**config.mk**
```make
export PLATFORM = ihp-sg13g2
export DESIGN_NAME = vga_display_core
export DESIGN_NICKNAME = d
export VERILOG_FILES = /design/src/rtl/vga_display_core.sv
export SDC_FILE = /design/constraint.sdc
export NUM_CORES = 1
export LEC_CHECK = 0
export BUFFER_PORTS_ARGS = -buffer_cell sg13g2_buf_2
export CAP_MARGIN = 20
export CORE_MARGIN = 24
export CORE_UTILIZATION = 35
export CTS_CLUSTER_DIAMETER = 30
export CTS_CLUSTER_SIZE = 4
export DETAILED_ROUTE_END_ITERATION = 12
export PLACE_DENSITY = 0.69
export RECOVER_POWER = 100
export SLEW_MARGIN = 20
export SYNTH_ARGS = -nofsm -noshare
export SYNTH_HDL_FRONTEND = slang
export SYNTH_SLANG_ARGS = --single-unit
```
**constraint.sdc**
```tcl
create_clock -name clk -period 1.2 [get_ports clk]
set_clock_uncertainty 0.05 [all_clocks]
set_input_delay 0.06 -clock clk [delete_from_list [all_inputs] [get_ports clk]]
set_output_delay 0.06 -clock clk [all_outputs]
set_load 0.01 [all_outputs]
```
**src/rtl/vga_display_core.sv**
```systemverilog
// -----------------------------------------------------------------------------
// vga_display_core
//
// VGA timing generator and pixel output stage with configurable geometry,
// pixel-clock divide, colour width and number of colour sources.
//
// A clock divider produces a one-clk pixel enable (pix_tick). The horizontal
// and vertical counters step on that enable. The counters are exported as the
// pixel coordinates so that the colour sources can present the colour for
// (pix_x, pix_y) in the same pixel period. One of NUM_SRC sources is selected.
// The selection is re-latched only at the frame wrap, so a frame never mixes
// two sources. RGB and both syncs are registered on the pixel tick and keep
// the same one-tick latency, so colour and sync stay aligned at the pins.
//
// Ports
//   clk          in   system clock
//   reset        in   asynchronous, active-high reset
//   src_sel      in   requested source index (latched at frame wrap)
//   src_rgb      in   packed source colours, source k at [k*RGB_W +: RGB_W]
//   pix_tick     out  pixel-clock enable, one clk wide
//   pix_x        out  horizontal count
//   pix_y        out  vertical count
//   video_on     out  current (pix_x, pix_y) lies in the active area
//   frame_start  out  high on the tick where the counters wrap to (0,0)
//   h_sync       out  registered horizontal sync, SYNC_POL polarity
//   v_sync       out  registered vertical sync, SYNC_POL polarity
//   RGB          out  registered pixel colour
// -----------------------------------------------------------------------------
module vga_display_core #(
  parameter int H_ACTIVE = 640,
  parameter int H_FP     = 16,
  parameter int H_SYNC   = 96,
  parameter int H_BP     = 48,
  parameter int V_ACTIVE = 480,
  parameter int V_FP     = 10,
  parameter int V_SYNC   = 2,
  parameter int V_BP     = 33,
  parameter int CLK_DIV  = 2,
  parameter int NUM_SRC  = 2,
  parameter int RGB_W    = 3,
  parameter int XY_W     = 10,
  parameter int SYNC_POL = 0,
  parameter int SEL_W    = 1
) (
  input  logic                       clk,
  input  logic                       reset,
  input  logic [SEL_W-1:0]           src_sel,
  input  logic [NUM_SRC*RGB_W-1:0]   src_rgb,
  output logic                       pix_tick,
  output logic [XY_W-1:0]            pix_x,
  output logic [XY_W-1:0]            pix_y,
  output logic                       video_on,
  output logic                       frame_start,
  output logic                       h_sync,
  output logic                       v_sync,
  output logic [RGB_W-1:0]           RGB
);

  // ---------------------------------------------------------------------------
  // Derived geometry
  // ---------------------------------------------------------------------------
  localparam int H_TOTAL = H_ACTIVE + H_FP + H_SYNC + H_BP;
  localparam int V_TOTAL = V_ACTIVE + V_FP + V_SYNC + V_BP;

  // A divide-by-one still keeps a one-bit counter; it simply never leaves 0.
  localparam int DIV_W = (CLK_DIV > 1) ? $clog2(CLK_DIV) : 1;

  localparam logic [DIV_W-1:0] DIV_LAST = DIV_W'(CLK_DIV - 1);

  localparam logic [XY_W-1:0] H_LAST   = XY_W'(H_TOTAL - 1);
  localparam logic [XY_W-1:0] V_LAST   = XY_W'(V_TOTAL - 1);
  localparam logic [XY_W-1:0] H_VIS    = XY_W'(H_ACTIVE);
  localparam logic [XY_W-1:0] V_VIS    = XY_W'(V_ACTIVE);
  localparam logic [XY_W-1:0] HS_FIRST = XY_W'(H_ACTIVE + H_FP);
  localparam logic [XY_W-1:0] HS_LAST  = XY_W'(H_ACTIVE + H_FP + H_SYNC - 1);
  localparam logic [XY_W-1:0] VS_FIRST = XY_W'(V_ACTIVE + V_FP);
  localparam logic [XY_W-1:0] VS_LAST  = XY_W'(V_ACTIVE + V_FP + V_SYNC - 1);

  localparam logic SYNC_ON  = (SYNC_POL != 0) ? 1'b1 : 1'b0;
  localparam logic SYNC_OFF = (SYNC_POL != 0) ? 1'b0 : 1'b1;

  // ---------------------------------------------------------------------------
  // State and next-state
  // ---------------------------------------------------------------------------
  logic [DIV_W-1:0] div_q, div_d;
  logic [XY_W-1:0]  h_q, h_d;
  logic [XY_W-1:0]  v_q, v_d;
  logic [SEL_W-1:0] sel_q, sel_d;
  logic             sel_inv_q, sel_inv_d;
  logic [RGB_W-1:0] rgb_q, rgb_d;
  logic             hs_q, hs_d;
  logic             vs_q, vs_d;

  // Combinational decodes
  logic             tick_s;
  logic             h_last_s;
  logic             v_last_s;
  logic             video_s;
  logic             frame_s;
  logic             hs_win_s;
  logic             vs_win_s;
  logic             sel_ok_s;
  logic [RGB_W-1:0] src_pix_s;

  // ---------------------------------------------------------------------------
  // Decodes from the current counter state
  // ---------------------------------------------------------------------------
  assign tick_s   = (div_q == DIV_LAST);
  assign h_last_s = (h_q == H_LAST);
  assign v_last_s = (v_q == V_LAST);
  assign video_s  = (h_q < H_VIS) && (v_q < V_VIS);
  assign frame_s  = tick_s && h_last_s && v_last_s;
  assign hs_win_s = (h_q >= HS_FIRST) && (h_q <= HS_LAST);
  assign vs_win_s = (v_q >= VS_FIRST) && (v_q <= VS_LAST);

  // A request outside the implemented sources blanks the whole next frame.
  assign sel_ok_s = (32'(src_sel) < 32'(NUM_SRC));

  // Pixel divider: free-running modulo-CLK_DIV count, cleared on the tick.
  always_comb begin
    div_d = div_q;
    if (tick_s) begin
      div_d = '0;
    end else begin
      div_d = div_q + DIV_W'(1);
    end
  end

  // Raster counters: h wraps every line and carries into v, which wraps per frame.
  always_comb begin
    h_d = h_q;
    v_d = v_q;
    if (tick_s) begin
      if (h_last_s) begin
        h_d = '0;
        if (v_last_s) begin
          v_d = '0;
        end else begin
          v_d = v_q + XY_W'(1);
        end
      end else begin
        h_d = h_q + XY_W'(1);
        v_d = v_q;
      end
    end else begin
      h_d = h_q;
      v_d = v_q;
    end
  end

  // Source latch: re-evaluated only on the frame wrap to avoid tearing.
  always_comb begin
    sel_d     = sel_q;
    sel_inv_d = sel_inv_q;
    if (frame_s) begin
      if (sel_ok_s) begin
        sel_d     = src_sel;
        sel_inv_d = 1'b0;
      end else begin
        sel_d     = '0;
        sel_inv_d = 1'b1;
      end
    end else begin
      sel_d     = sel_q;
      sel_inv_d = sel_inv_q;
    end
  end

  // Colour mux over the latched source; a loop keeps out-of-range codes at 0.
  always_comb begin
    src_pix_s = '0;
    for (int k = 0; k < NUM_SRC; k++) begin
      if (sel_q == SEL_W'(k)) begin
        src_pix_s = src_rgb[k*RGB_W +: RGB_W];
      end else begin
        src_pix_s = src_pix_s;
      end
    end
  end

  // Output stage: colour and syncs for the current coordinate, loaded on the tick.
  always_comb begin
    rgb_d = rgb_q;
    hs_d  = hs_q;
    vs_d  = vs_q;
    if (tick_s) begin
      rgb_d = (video_s && !sel_inv_q) ? src_pix_s : '0;
      hs_d  = hs_win_s ? SYNC_ON : SYNC_OFF;
      vs_d  = vs_win_s ? SYNC_ON : SYNC_OFF;
    end else begin
      rgb_d = rgb_q;
      hs_d  = hs_q;
      vs_d  = vs_q;
    end
  end

  // State registers with asynchronous reset to the idle raster position.
  always_ff @(posedge clk or posedge reset) begin
    if (reset) begin
      div_q     <= '0;
      h_q       <= '0;
      v_q       <= '0;
      sel_q     <= '0;
      sel_inv_q <= 1'b0;
      rgb_q     <= '0;
      hs_q      <= SYNC_OFF;
      vs_q      <= SYNC_OFF;
    end else begin
      div_q     <= div_d;
      h_q       <= h_d;
      v_q       <= v_d;
      sel_q     <= sel_d;
      sel_inv_q <= sel_inv_d;
      rgb_q     <= rgb_d;
      hs_q      <= hs_d;
      vs_q      <= vs_d;
    end
  end

  // ---------------------------------------------------------------------------
  // Outputs
  // ---------------------------------------------------------------------------
  assign pix_tick    = tick_s;
  assign pix_x       = h_q;
  assign pix_y       = v_q;
  assign video_on    = video_s;
  assign frame_start = frame_s;
  assign h_sync      = hs_q;
  assign v_sync      = vs_q;
  assign RGB         = rgb_q;

endmodule

```
After elaboration in Yosys (flattened, before gate mapping). Cells that the tools add are included.

Input bits: 9. Bits in registers: 27. Logic and storage cells: 31.

Order comparisons: 6. Multiplexer cells: 7. $add $sub $neg: 3. Reduce and logical (&&, ||, !) cells: 6. Eq/ne operators: 2.

Operator list (number): $add 10x1->10 const B (2); $eq 10x10->1 const B (2); $mux 10 (2); $ge 10x10->1 const B (1); $ge 10x9->1 const B (1); $le 10x10->1 const B (1); $le 10x9->1 const B (1); $lt 10x10->1 const B (1); $lt 10x9->1 const B (1); $mux 3 (2); $logic_and 1x1->1 (5); $mux 1 (3); $reduce_and 2->1 (1); $add 1x1->1 const B (1).

Logic depth before layout (Yosys ltp). Gate-level depths: netlist of the first run.

Word-level depth: 3. Mapped depth: 6.

Least setup slack after synthesis of the first run. No wires, ideal clock.

Kind: register to register. Start point: reg h_q[0], in the netlist pix_x[0]. End point: reg v_q[7], in the netlist pix_y[7]. Slack: -23 ps. Library setup time: 124 ps. Period minus slack after synthesis: 1223 ps. Data arrival time: 1048 ps. Data required time: 1026 ps. Stages on the path, launching flop included: 7. Cell sequence: dfrbpq_1 > nand4_1 > buf_4 > or4_1 > buf_4 > nor4_1 > xor2_1.

Cells in the longest elaborated chain, start to end: 2.

Ends and longest elaborated chain: from (decl) (RTL line 86) `logic [XY_W-1:0] h_q, h_d;`; from (signal assigned) (RTL line 201) `h_q <= '0;`; from (signal assigned) (RTL line 210) `h_q <= h_d;`; $eq 10x10->1 (RTL line 109) `assign h_last_s = (h_q == H_LAST);`; $reduce_and 2->1 (no source line); to (signal assigned) (RTL line 211) `v_q <= v_d;`; to (decl) (RTL line 87) `logic [XY_W-1:0] v_q, v_d;`.

Every way passes these cells. A chain may end at the register's enable or synchronous reset.

Worst setup path in the final report of the first run.
Start point: reg h_q[0], in the netlist pix_x[0]. End point: reg sel_q.

Cells in the longest elaborated chain, start to end: 3.

Ends and longest elaborated chain: $eq 10x10->1 (RTL line 109); $logic_and 1x1->1 (2 in a row) (RTL line 112) `assign frame_s = tick_s && h_last_s && v_last_s;`; to (signal assigned) (RTL line 212) `sel_q <= sel_d;`; to (decl) (RTL line 88) `logic [SEL_W-1:0] sel_q, sel_d;`.

Every way passes these cells.

==> summary.txt, run 1 <==
Outcome
  • Outcome: complete, no violations

Final layout
  • Multi-input logic area: 0.00111 mm2
  • P&R area growth vs syn: 28.9%
  • Layout net count: 232
  • Sequential cell area: 0.00132 mm2
  • Final core area utilization: 0.480
  • Share of layout cells above drive strength 1: 0.147
  • N_diodes: 0
  • Fill count: 411

Power
  • VDD IR-drop max: 3840 uV
  • Total power: 1600 uW
  • Pwr Density: 499 mW/mm2
  • Static Leak: 0.228 uW

GRT
  • Initial antenna violation count: 0
  • First-pass GRT wire length: 8460 um
  • GRT Total Usage: 0.0429
  • Largest net degree at the start of global routing: 9
  • Grt total ovfl: 0
  • Number of global-route vias before repair: 1,322

Drt
  • Pre-antenna DRT Iters: 4
  • Initial detailed-routing violation count: 56
  • Metal3 WL: 2570 um
  • Via count: 1,275
  • Routed WL per cell: 24.3 um
  • Metal2 WL: 2760 um
  • Avg Vias per Cell: 5.69
  • Post-route DRC: 0
  • Metal4 wire len: 110 um
  • Antenna Nets Post-Route: 0
  • Routed WL: 5440 um

Synth
  • Synth area leaders: dfrbpq_1, nand2_1, xnor2_1, nor4_1, o21ai_1
  • Avg Cell Area, Syn: 17.7 um2
  • Most common cell in the netlist: dfrbpq_1
  • Syn Nets: 149
  • Synth unique cells: 25
  • Cell count after synthesis: 140
  • Largest area contributor in the netlist: dfrbpq_1
  • Post-synth top flop: dfrbpq_1
  • Cell area after synthesis: 0.00248 mm2
  • Synth warn: 1
  • Share of the synthesized area in the top cell type: 0.533
  • Post-synthesis sequential area ratio: 0.533
  • Yosys reg bits: 27
  • Top cells by count, synth: dfrbpq_1, nand2_1, o21ai_1

Timing
  • Setup TNS: 0 ns
  • Worst hold slack: 0.0124 ns
  • Worst Setup Slack, final: 0.000274 ns
  • Final Setup Violations: 0
  • Min Tclk post-route: 1.20 ns
  • Final Max Slew Viols: 0
  • Final hold vios: 0
  • RSZ-0062 raised after global routing: true
  • Period Utilization, post-route: 1.00
  • Worst slew margin: 0.906
  • Worst-Margin Slew: 0.236 ns
  • Fmax: 834 MHz
  • Max-fanout violation count: 0

Worst setup path
  • Worst reg2reg startpoint: pix_x[0]$_DFFE_PP0P_
  • Worst EP required: 1.23 ns
  • CP Launch Type: flop
  • CP Cell Sequence: nand4_1 > or4_1 > buf_1 > nor2_2 > buf_2 > mux2_1
  • Critical path class: flop to flop
  • Worst reg-to-reg setup slack: 0.0003 ns
  • Reg-to-reg endpoint: sel_q$_DFFE_PP0P_
  • Critical-path top delay cell: or4_1
  • Crit path largest cell delay: 0.27 ns
  • Critical path arrival: 1.23 ns
  • CP top delay family: simple AND/OR/NAND/NOR gates
  • Crit. End Element: flop
  • Buffers plus inverters on the worst setup path: 2
  • Reg2reg path depth: 6
  • Worst Path Max Fanout: 3

CTS
  • Root Driver: buf_4
  • Number of clock sinks: 27
  • CTS tree: done
  • H-tree depth: 2
  • Worst skew pair latency: 0.20 ns
  • Hold Buf Count CTS: 0
  • Clk pin slew, worst setup/hold paths: 0.05 ns
  • CTS Buffer Depth: 2
  • Num CTS Buffers: 5

Floorplanning
  • Die Y: 132 um
  • Std cell rows: 21
  • Tap Count: 0
  • Top Ports: 37
  • Initial Util: 0.372
  • Full die area: 0.0175 mm2
  • CORE AREA: 0.00667 mm2
  • Die width: 132 um

Placement
  • Global placer's final weighted congestion: 0.524
  • Final HPWL DP: 4320 um
  • Worst setup slack after placement: -0.0245 ns
  • I/O Buffers: 36

Min path
  • Hold EP: sel_q$_DFFE_PP0P_
  • Hold Path Depth: 2
  • Hold Path Origin: src_sel
  • Worst min path class: input port to flop

Flow run
  • # Max-Cap Violations: 0
-- what timing repair did --
action / in CTS / in global routing
endpoints found under the hold margin: 0 / 0
setup buffers: 1 / 12
pin swaps: 3 / 10
setup endpoints to repair: 2 / 16
gates resized for setup: 2 / 14
-- stage by stage --
stage / area (um2) / std cells
2_1_floorplan: 2480 / 140
3_3_place_gp: 2990 / 204
3_5_place_dp: 2990 / 204
4_1_cts: 3090 / 212
5_1_grt: 3200 / 224
6_report: 3200 / 224
-- flip-flops by register name, summed over array words and instances, names as in the netlist --
signal and flops:
pix_tick 1, RGB 3, sel_q 1, v_sync 1, pix_x 10, h_sync 1, pix_y 10
-- layout make-up --
cell class / count / share of cell area
Clock buffer: 7 / 0.0272
Clock inverter: 1 / 0.00170
Inverter: 10 / 0.0170
Multi-Input combinational cell: 99 / 0.348
Sequential cell: 27 / 0.414
Timing Repair Buffer: 80 / 0.193
-- where the power goes --
part / total (uW) / switching (uW) / internal (uW)
clock: 361 / 186 / 175
combinational: 32.8 / 18.9 / 13.9
sequential: 1200 / 1.43 / 1200
total: 1600 / 206 / 1390
-- per-layer routing --
| layer | global-route usage | vias to the layer above | part of all wire |
|---|---|---|---|
| Metal1 | - | 679 | - |
| Metal2 | 0.0981 | 580 | 0.51 |
| Metal3 | 0.0740 | 16 | 0.47 |
| Metal4 | 0.00236 | 0 | 0.020 |
| Metal5 | 0 | - | 0 |
-- logic make-up after synthesis --
logic type | share of synthesized area
mux | 0.0292
xor+xnor | 0.0819
flops | 0.533
simple gates | 0.246
compound gates | 0.0673
buf+inv | 0.0424
-- how the worst max path moves through the flow --
stage	startpoint	end	slack [ns]	cells past startpoint
3_5_place_dp	pix_x[2]$_DFFE_PP0P_	pix_y[8]$_DFFE_PP0P_	-0.02	4
4_1_cts	pix_tick$_DFF_PP0_	pix_y[7]$_DFFE_PP0P_	0.005	5
5_1_grt	pix_x[0]$_DFFE_PP0P_	pix_y[7]$_DFFE_PP0P_	-0.07	5
3_3_place_gp	pix_x[0]$_DFFE_PP0P_	pix_y[3]$_DFFE_PP0P_	0.06	6
6_report	pix_x[0]$_DFFE_PP0P_	sel_q$_DFFE_PP0P_	0.0003	6
2_1_floorplan	pix_x[1]$_DFFE_PP0P_	pix_y[7]$_DFFE_PP0P_	-0.002	6
-- worst register-to-register path: stages, from the launching register on --
cell and delay, ns:
dfrbpq_2 0.19, nand4_1 0.17, or4_1 0.27, buf_1 0.09, nor2_2 0.06, buf_2 0.09, mux2_1 0.15
-- layout by cell type, fill, tap and decap left out --
cell type  Yosys  layout
buf_4          3       5
buf_1          1      62
nor2_2         1       1
nor3_1         2       2
nor4_1        10       5
nand2_1       17      16
nor2b_1        1       1
a21o_1         1       1
nor2_1         5       5
dfrbpq_1      27      26
inv_1         10      11
buf_2          0      20
mux2_1         4       4
dfrbpq_2       0       1
nand2_2        0       1
nor4_2         0       5
xnor2_1        8       8
o21ai_1       11      11
or3_1          2       2
or2_1          2       2
a21oi_1        6       6
nand3b_1       2       2
nand4_1        6       6
nand3_1        4       4
and4_1         4       4
or4_1          1       1
and3_1         2       2
and2_1         4       4
xor2_1         6       6
(Power assumes the default switching activity.)
==> inputs of run 2 (changes only) <==
ABC_AREA = 1   (was default)
==> run 2 against run 1 <==
Via count decreased by 5.1%. Sequential power about the same. Synthesized cell count increased by 16%. Power decreased by 1.4%. Utilization decreased by 1.6 points.
==> summary.txt, run 2 <==
Min path
  • Worst min path class: input port to flop

GRT
  • Grt total ovfl: 0
  • Initial antenna violation count: 0
  • First-pass GRT wire length: 7620 um
  • GRT Total Usage: 0.0392
  • Number of global-route vias before repair: 1,207
  • Largest net degree at the start of global routing: 9

Final layout
  • Sequential cell area: 0.00133 mm2
  • Commonest non-fill, non-tap cell in the layout: buf_2
  • Most frequent cells in the layout: buf_2, nand2_1, buf_1, dfrbpq_1, inv_1
  • Layout net count: 234
  • Final core area utilization: 0.464
  • Multi-input logic area: 0.00107 mm2
  • P&R area growth vs syn: 24.5%
  • Post-route cell area: 0.00309 mm2
  • Fill count: 431
  • N_diodes: 0
  • Share of layout cells above drive strength 1: 0.277

Worst setup path
  • Crit. End Element: output port
  • Critical path class: flop to output port
  • Crit path largest cell delay: 0.20 ns
  • CP Launch Type: flop
  • Worst EP required: 1.09 ns
  • Worst Path Max Fanout: 3
  • Critical path arrival: 1.04 ns
  • CP Cell Sequence: nand3_1 > nor2_2 > nand2_2 > nor2_2 > nand2_2 > inv_2 > buf_2
  • Critical-path top delay cell: dfrbpq_2

Synth
  • Cell count after synthesis: 163
  • Yosys reg bits: 27
  • Post-synthesis sequential area ratio: 0.533
  • Cell area after synthesis: 0.00248 mm2
  • Most common cell in the netlist: dfrbpq_1
  • Synth warn: 1
  • Synth unique cells: 19
  • Share of the synthesized area in the top cell type: 0.533
  • Largest area contributor in the netlist: dfrbpq_1
  • Syn Nets: 172
  • Avg Cell Area, Syn: 15.2 um2
  • Top cells by count, synth: dfrbpq_1, nand2_1, inv_1
  • Synth area leaders: dfrbpq_1, nand2_1, nor2_1, nand3_1, inv_1
  • Post-synth top flop: dfrbpq_1

Power
  • VDD IR-drop max: 4930 uV
  • Static Leak: 0.233 uW
  • Total power: 1570 uW
  • Pwr Density: 509 mW/mm2

Floorplanning
  • Die Y: 132 um
  • Die width: 132 um
  • Std cell rows: 21
  • Full die area: 0.0175 mm2
  • Tap Count: 0
  • CORE AREA: 0.00667 mm2
  • Top Ports: 37
  • Initial Util: 0.373

Drt
  • Initial detailed-routing violation count: 64
  • Routed WL: 5090 um
  • Avg Vias per Cell: 5.40
  • Metal2 WL: 2670 um
  • Metal4 wire len: 69 um
  • Antenna Nets Post-Route: 0
  • Post-route DRC: 0
  • Via count: 1,210
  • Metal3 WL: 2350 um
  • Pre-antenna DRT Iters: 4
  • Routed WL per cell: 22.7 um

CTS
  • Number of clock sinks: 27
  • CTS Buffer Depth: 2
  • Root Driver: buf_4
  • Worst skew pair latency: 0.19 ns
  • CTS tree: done
  • Clk pin slew, worst setup/hold paths: 0.05 ns
  • Num CTS Buffers: 5
  • H-tree depth: 2

Timing
  • Fmax: 870 MHz
  • Worst hold slack: 0.0753 ns
  • Final Setup Violations: 0
  • Min Tclk post-route: 1.15 ns
  • Worst-Margin Slew: 0.226 ns
  • Worst slew margin: 0.910
  • Final Max Slew Viols: 0
  • Max-fanout violation count: 0
  • Final hold vios: 0
  • Period Utilization, post-route: 0.958

Placement
  • I/O Buffers: 36
  • Final HPWL DP: 4000 um
  • Global placer's final weighted congestion: 0.500
  • Placed cell area: 0.00287 mm2

Flow run
  • # Max-Cap Violations: 0

Outcome
  • Outcome: complete, no violations
==> run 2: cell count changes in the layout (fill, tap and decap cells not counted), sizes merged, moves of 5 or more <==
cell    change
buf        -27
inv        +12
nand2      +11
nand2b     +10
nand3      +10
nor2       +16
nor2b       +5
nor3        +5
nor4        -9
==> run 2: worst paths after layout <==
kind                                         start                   end  slack (ns)  cells after the start
worst min register to register  RGB[2]$_DFFE_PP0P_    RGB[2]$_DFFE_PP0P_        0.24                      2
worst min-delay path                    src_rgb[0]    RGB[0]$_DFFE_PP0P_        0.08                      4
worst max-delay path            pix_tick$_DFF_PP0_           frame_start        0.05                      7
worst max register to register  pix_tick$_DFF_PP0_  pix_y[9]$_DFFE_PP0P_        0.08                      8
max in group asynchronous                    reset     sel_q$_DFFE_PP0P_        0.52                      4
min in group asynchronous                    reset  pix_x[1]$_DFFE_PP0P_        0.11                      2
==> run 2: area by class of cell <==
class	count	share of cell area
clock inverter	1	0.00176
multi-input combinational	113	0.345
sequential	27	0.431
clock buffer	5	0.0235
inverter	22	0.0399
timing repair buffer	56	0.158
==> run 2: kinds of logic after synthesis <==
group	Yosys count	synth area share
XOR/XNOR	9	0.0526
AND/OR/NAND/NOR	92	0.313
buffers and inverters	23	0.0577
flip-flops	27	0.533
AO/OA/AOI/OAI	12	0.0438
==> run 2: what timing repair did <==
| action | 4_1_cts | 5_1_grt |
|---|---|---|
| setup buffers | 1 | 7 |
| endpoints found under the setup margin | 1 | 11 |
| pin swaps | 2 | 5 |
| hold buffers | 1 | 0 |
| endpoints found under the hold margin | 1 | 0 |
| resized for setup | 5 | 15 |
==> run 2: power breakdown <==
part           switching (uW)  internal [uW]
Combinational            18.8           17.2
Sequential               1.48           1200
Clock                     181            157
==> run 2: worst max-delay path: cells and delay by family, from the launching register on <==
family                 cells  cell delay, ns
buffers and inverters      2            0.13
DFF                        1            0.20
and+or+nand+nor            5            0.52
==> run 2: routing by layer <==
metal   GRT usage  share of wire  vias to the layer above
Metal3     0.0691           0.46                       15
Metal1          -              -                      662
Metal2     0.0900           0.52                      533
Metal4          0          0.014                        0
Metal5          0              0                        -
==> run 2: per-stage QoR <==
stage / instances / setup TNS (ns) / setup slack, ns
after floorplan: 163 / 0 / 0.132
after CTS: 217 / -0.0292 / -0.0292
after detailed placement: 209 / 0 / 0.0180
final: 224 / 0 / 0.0500
after global routing: 224 / -0.0192 / -0.0154
after global placement: 209 / 0 / 0.0537
==> inputs of run 3 (changes only) <==
CORE_UTILIZATION = 38   (was 35)
PLACE_DENSITY = 0.73   (was 0.69)
==> run 3 against run 2 <==
Sequential power hardly changed. Critical path type is now flop to flop. Design area is essentially flat. Final cell count up 1.8%. Via count grew 0.50%. Power decreased by 0.66%. Critical endpoint is now pix_y[8]$_DFFE_PP0P_. Clock-buffer cell count stayed put. Register-to-register slack worse by 0.03 ns. First-iteration DRC count is 6.3% higher. Global-route usage grew 0.20 points. Largest power group unchanged. Clock power fell by 2%. Sequential share of layout area down 0.15 points. Largest cell class unchanged. Highest routed layer unchanged. Combinational power is 3% lower.
==> summary.txt, run 3 (synthesis gave the netlist of run 2 again) <==
Timing
  • Worst Setup Slack, final: 0.0545 ns
  • Setup TNS: 0 ns
  • Period Utilization, post-route: 0.955
  • Final hold vios: 0
  • Final Setup Violations: 0
  • Fmax: 873 MHz
  • Max-fanout violation count: 0
  • Final Max Slew Viols: 0
  • RSZ-0062 raised after global routing: true
  • Worst slew margin: 0.904
  • Min Tclk post-route: 1.15 ns
  • Worst-Margin Slew: 0.242 ns

GRT
  • GRT Metal4 Usage: 0
  • Number of global-route vias before repair: 1,277
  • Global-route track usage on Metal3: 0.0714
  • Initial antenna violation count: 0
  • Grt total ovfl: 0
  • Busiest grt layer: Metal2
  • First-pass GRT wire length: 7580 um
  • Metal2 GRT Util: 0.0964
  • Largest net degree at the start of global routing: 9
  • GRT Total Usage: 0.0413

Power
  • Sw frac: 0.124
  • Pwr Density: 506 mW/mm2
  • Clk network pwr share: 0.211
  • Reg power frac: 0.767
  • Internal power: 1370 uW
  • VDD IR-drop max: 3730 uV
  • Static Leak: 0.201 uW
  • Combinational power share: 0.022
  • Sw Pwr: 193 uW

Worst setup path
  • Reg2reg path depth: 7
  • Worst reg2reg startpoint: pix_x[0]$_DFFE_PP0P_
  • Critical path arrival: 1.17 ns
  • Critical path class: flop to flop
  • CP Launch Type: flop
  • Worst EP required: 1.22 ns
  • Worst Path Max Fanout: 5
  • Crit. End Element: flop
  • Reg-to-reg endpoint: pix_y[8]$_DFFE_PP0P_
  • Worst reg-to-reg setup slack: 0.05 ns

CTS
  • Number of clock sinks: 27
  • Root Driver: buf_4
  • Num CTS Buffers: 5
  • CTS Buffer Depth: 2
  • H-tree depth: 2
  • CTS tree: done
  • Worst skew pair latency: 0.19 ns
  • Clk pin slew, worst setup/hold paths: 0.05 ns

Final layout
  • Share of layout cells above drive strength 1: 0.254
  • Post-route cell area: 0.00309 mm2
  • N_diodes: 0
  • Commonest non-fill, non-tap cell in the layout: buf_2
  • Final core area utilization: 0.507
  • P&R area growth vs syn: 24.5%
  • Layout net count: 238
  • Most frequent cells in the layout: buf_2, dfrbpq_1, buf_1, inv_1, nand2_1

Min path
  • Hold Path Depth: 4
  • Hold Path Origin: src_rgb[1]
  • Worst min path class: input port to flop
  • Hold EP: RGB[1]$_DFFE_PP0P_

Drt
  • Routed WL per cell: 21.3 um
  • Pre-antenna DRT Iters: 4
  • Antenna Nets Post-Route: 0
  • Via count: 1,216
  • Routed WL: 4850 um
  • Post-route DRC: 0
  • Initial detailed-routing violation count: 68
  • Avg Vias per Cell: 5.33

Floorplanning
  • CORE AREA: 0.00610 mm2
  • Full die area: 0.0166 mm2
  • Std cell rows: 20
  • Die width: 129 um
  • Initial Util: 0.407
  • Tap Count: 0
  • Die Y: 129 um
  • Top Ports: 37

Flow run
  • # Max-Cap Violations: 0

Outcome
  • Outcome: complete, no violations

Placement
  • Worst setup slack after placement: 0.00110 ns
  • I/O Buffers: 36
  • Final HPWL DP: 3870 um
  • Global placer's final weighted congestion: 0.477
  • Placed cell area: 0.00289 mm2
run 3: how the worst max path moves through the flow:
| stage | startpoint | end | slack, ns | cells past startpoint |
|---|---|---|---|---|
| final | pix_x[0]$_DFFE_PP0P_ | pix_y[8]$_DFFE_PP0P_ | 0.05 | 7 |
| after global routing | pix_x[0]$_DFFE_PP0P_ | pix_y[9]$_DFFE_PP0P_ | -0.03 | 8 |
| after CTS | pix_x[0]$_DFFE_PP0P_ | pix_x[9]$_DFFE_PP0P_ | 0.001 | 9 |
| after detailed placement | pix_x[0]$_DFFE_PP0P_ | pix_y[2]$_DFFE_PP0P_ | 0.001 | 7 |
| after global placement | pix_tick$_DFF_PP0_ | pix_y[5]$_DFFE_PP0P_ | 0.05 | 8 |
| after floorplan | pix_x[0]$_DFFE_PP0P_ | pix_y[2]$_DFFE_PP0P_ | 0.13 | 7 |
run 3: power by group through the flow:
stage          Combinational (uW)  Sequential, uW  Clock (uW)
6_report                     34.8            1200         330
2_1_floorplan                15.5            1210           0
3_5_place_dp                 34.6            1210           0
4_1_cts                      36.8            1200         346
5_1_grt                      39.2            1200         379
3_3_place_gp                 34.2            1210           0
run 3: layer usage:
layer / routed length [um] / up-vias
Metal2: 2510 / 530
Metal4: 56 / 0
Metal1: - / 673
Metal5: 0 / -
Metal3: 2280 / 13
run 3: worst max-delay path, stage by stage, from the launching register on:
cell and delay [ns]:
dfrbpq_2 0.21, nand3_1 0.13, nor2_2 0.10, buf_2 0.12
nand2_2 0.11, nor2_2 0.10, buf_1 0.11, xor2_1 0.10
run 3: layout make-up:
class	count	area, um2
Fill cell	365	3000
Timing Repair Buffer	60	508
Multi-Input combinational cell	113	1060
Sequential cell	27	1330
Clock buffer	5	72.6
Clock inverter	1	5.44
Inverter	22	120
run 3: timing repair:
item                                    CTS  global route
gates resized for setup                   1            14
setup buffers                             3             6
pin swaps                                 3             5
hold buffers                              1             0
endpoints found under the setup margin    2            13
hold endpoints to repair                  1             0
gates cloned                              0             0
run 3: per-stage QoR:
step	hold WS (ns)	std cells	power, uW
3_3_place_gp	0.188	212	1250
3_5_place_dp	0.192	212	1250
2_1_floorplan	0.121	163	1230
5_1_grt	0.0776	228	1610
6_report	0.0745	228	1560
4_1_cts	0.0668	222	1580
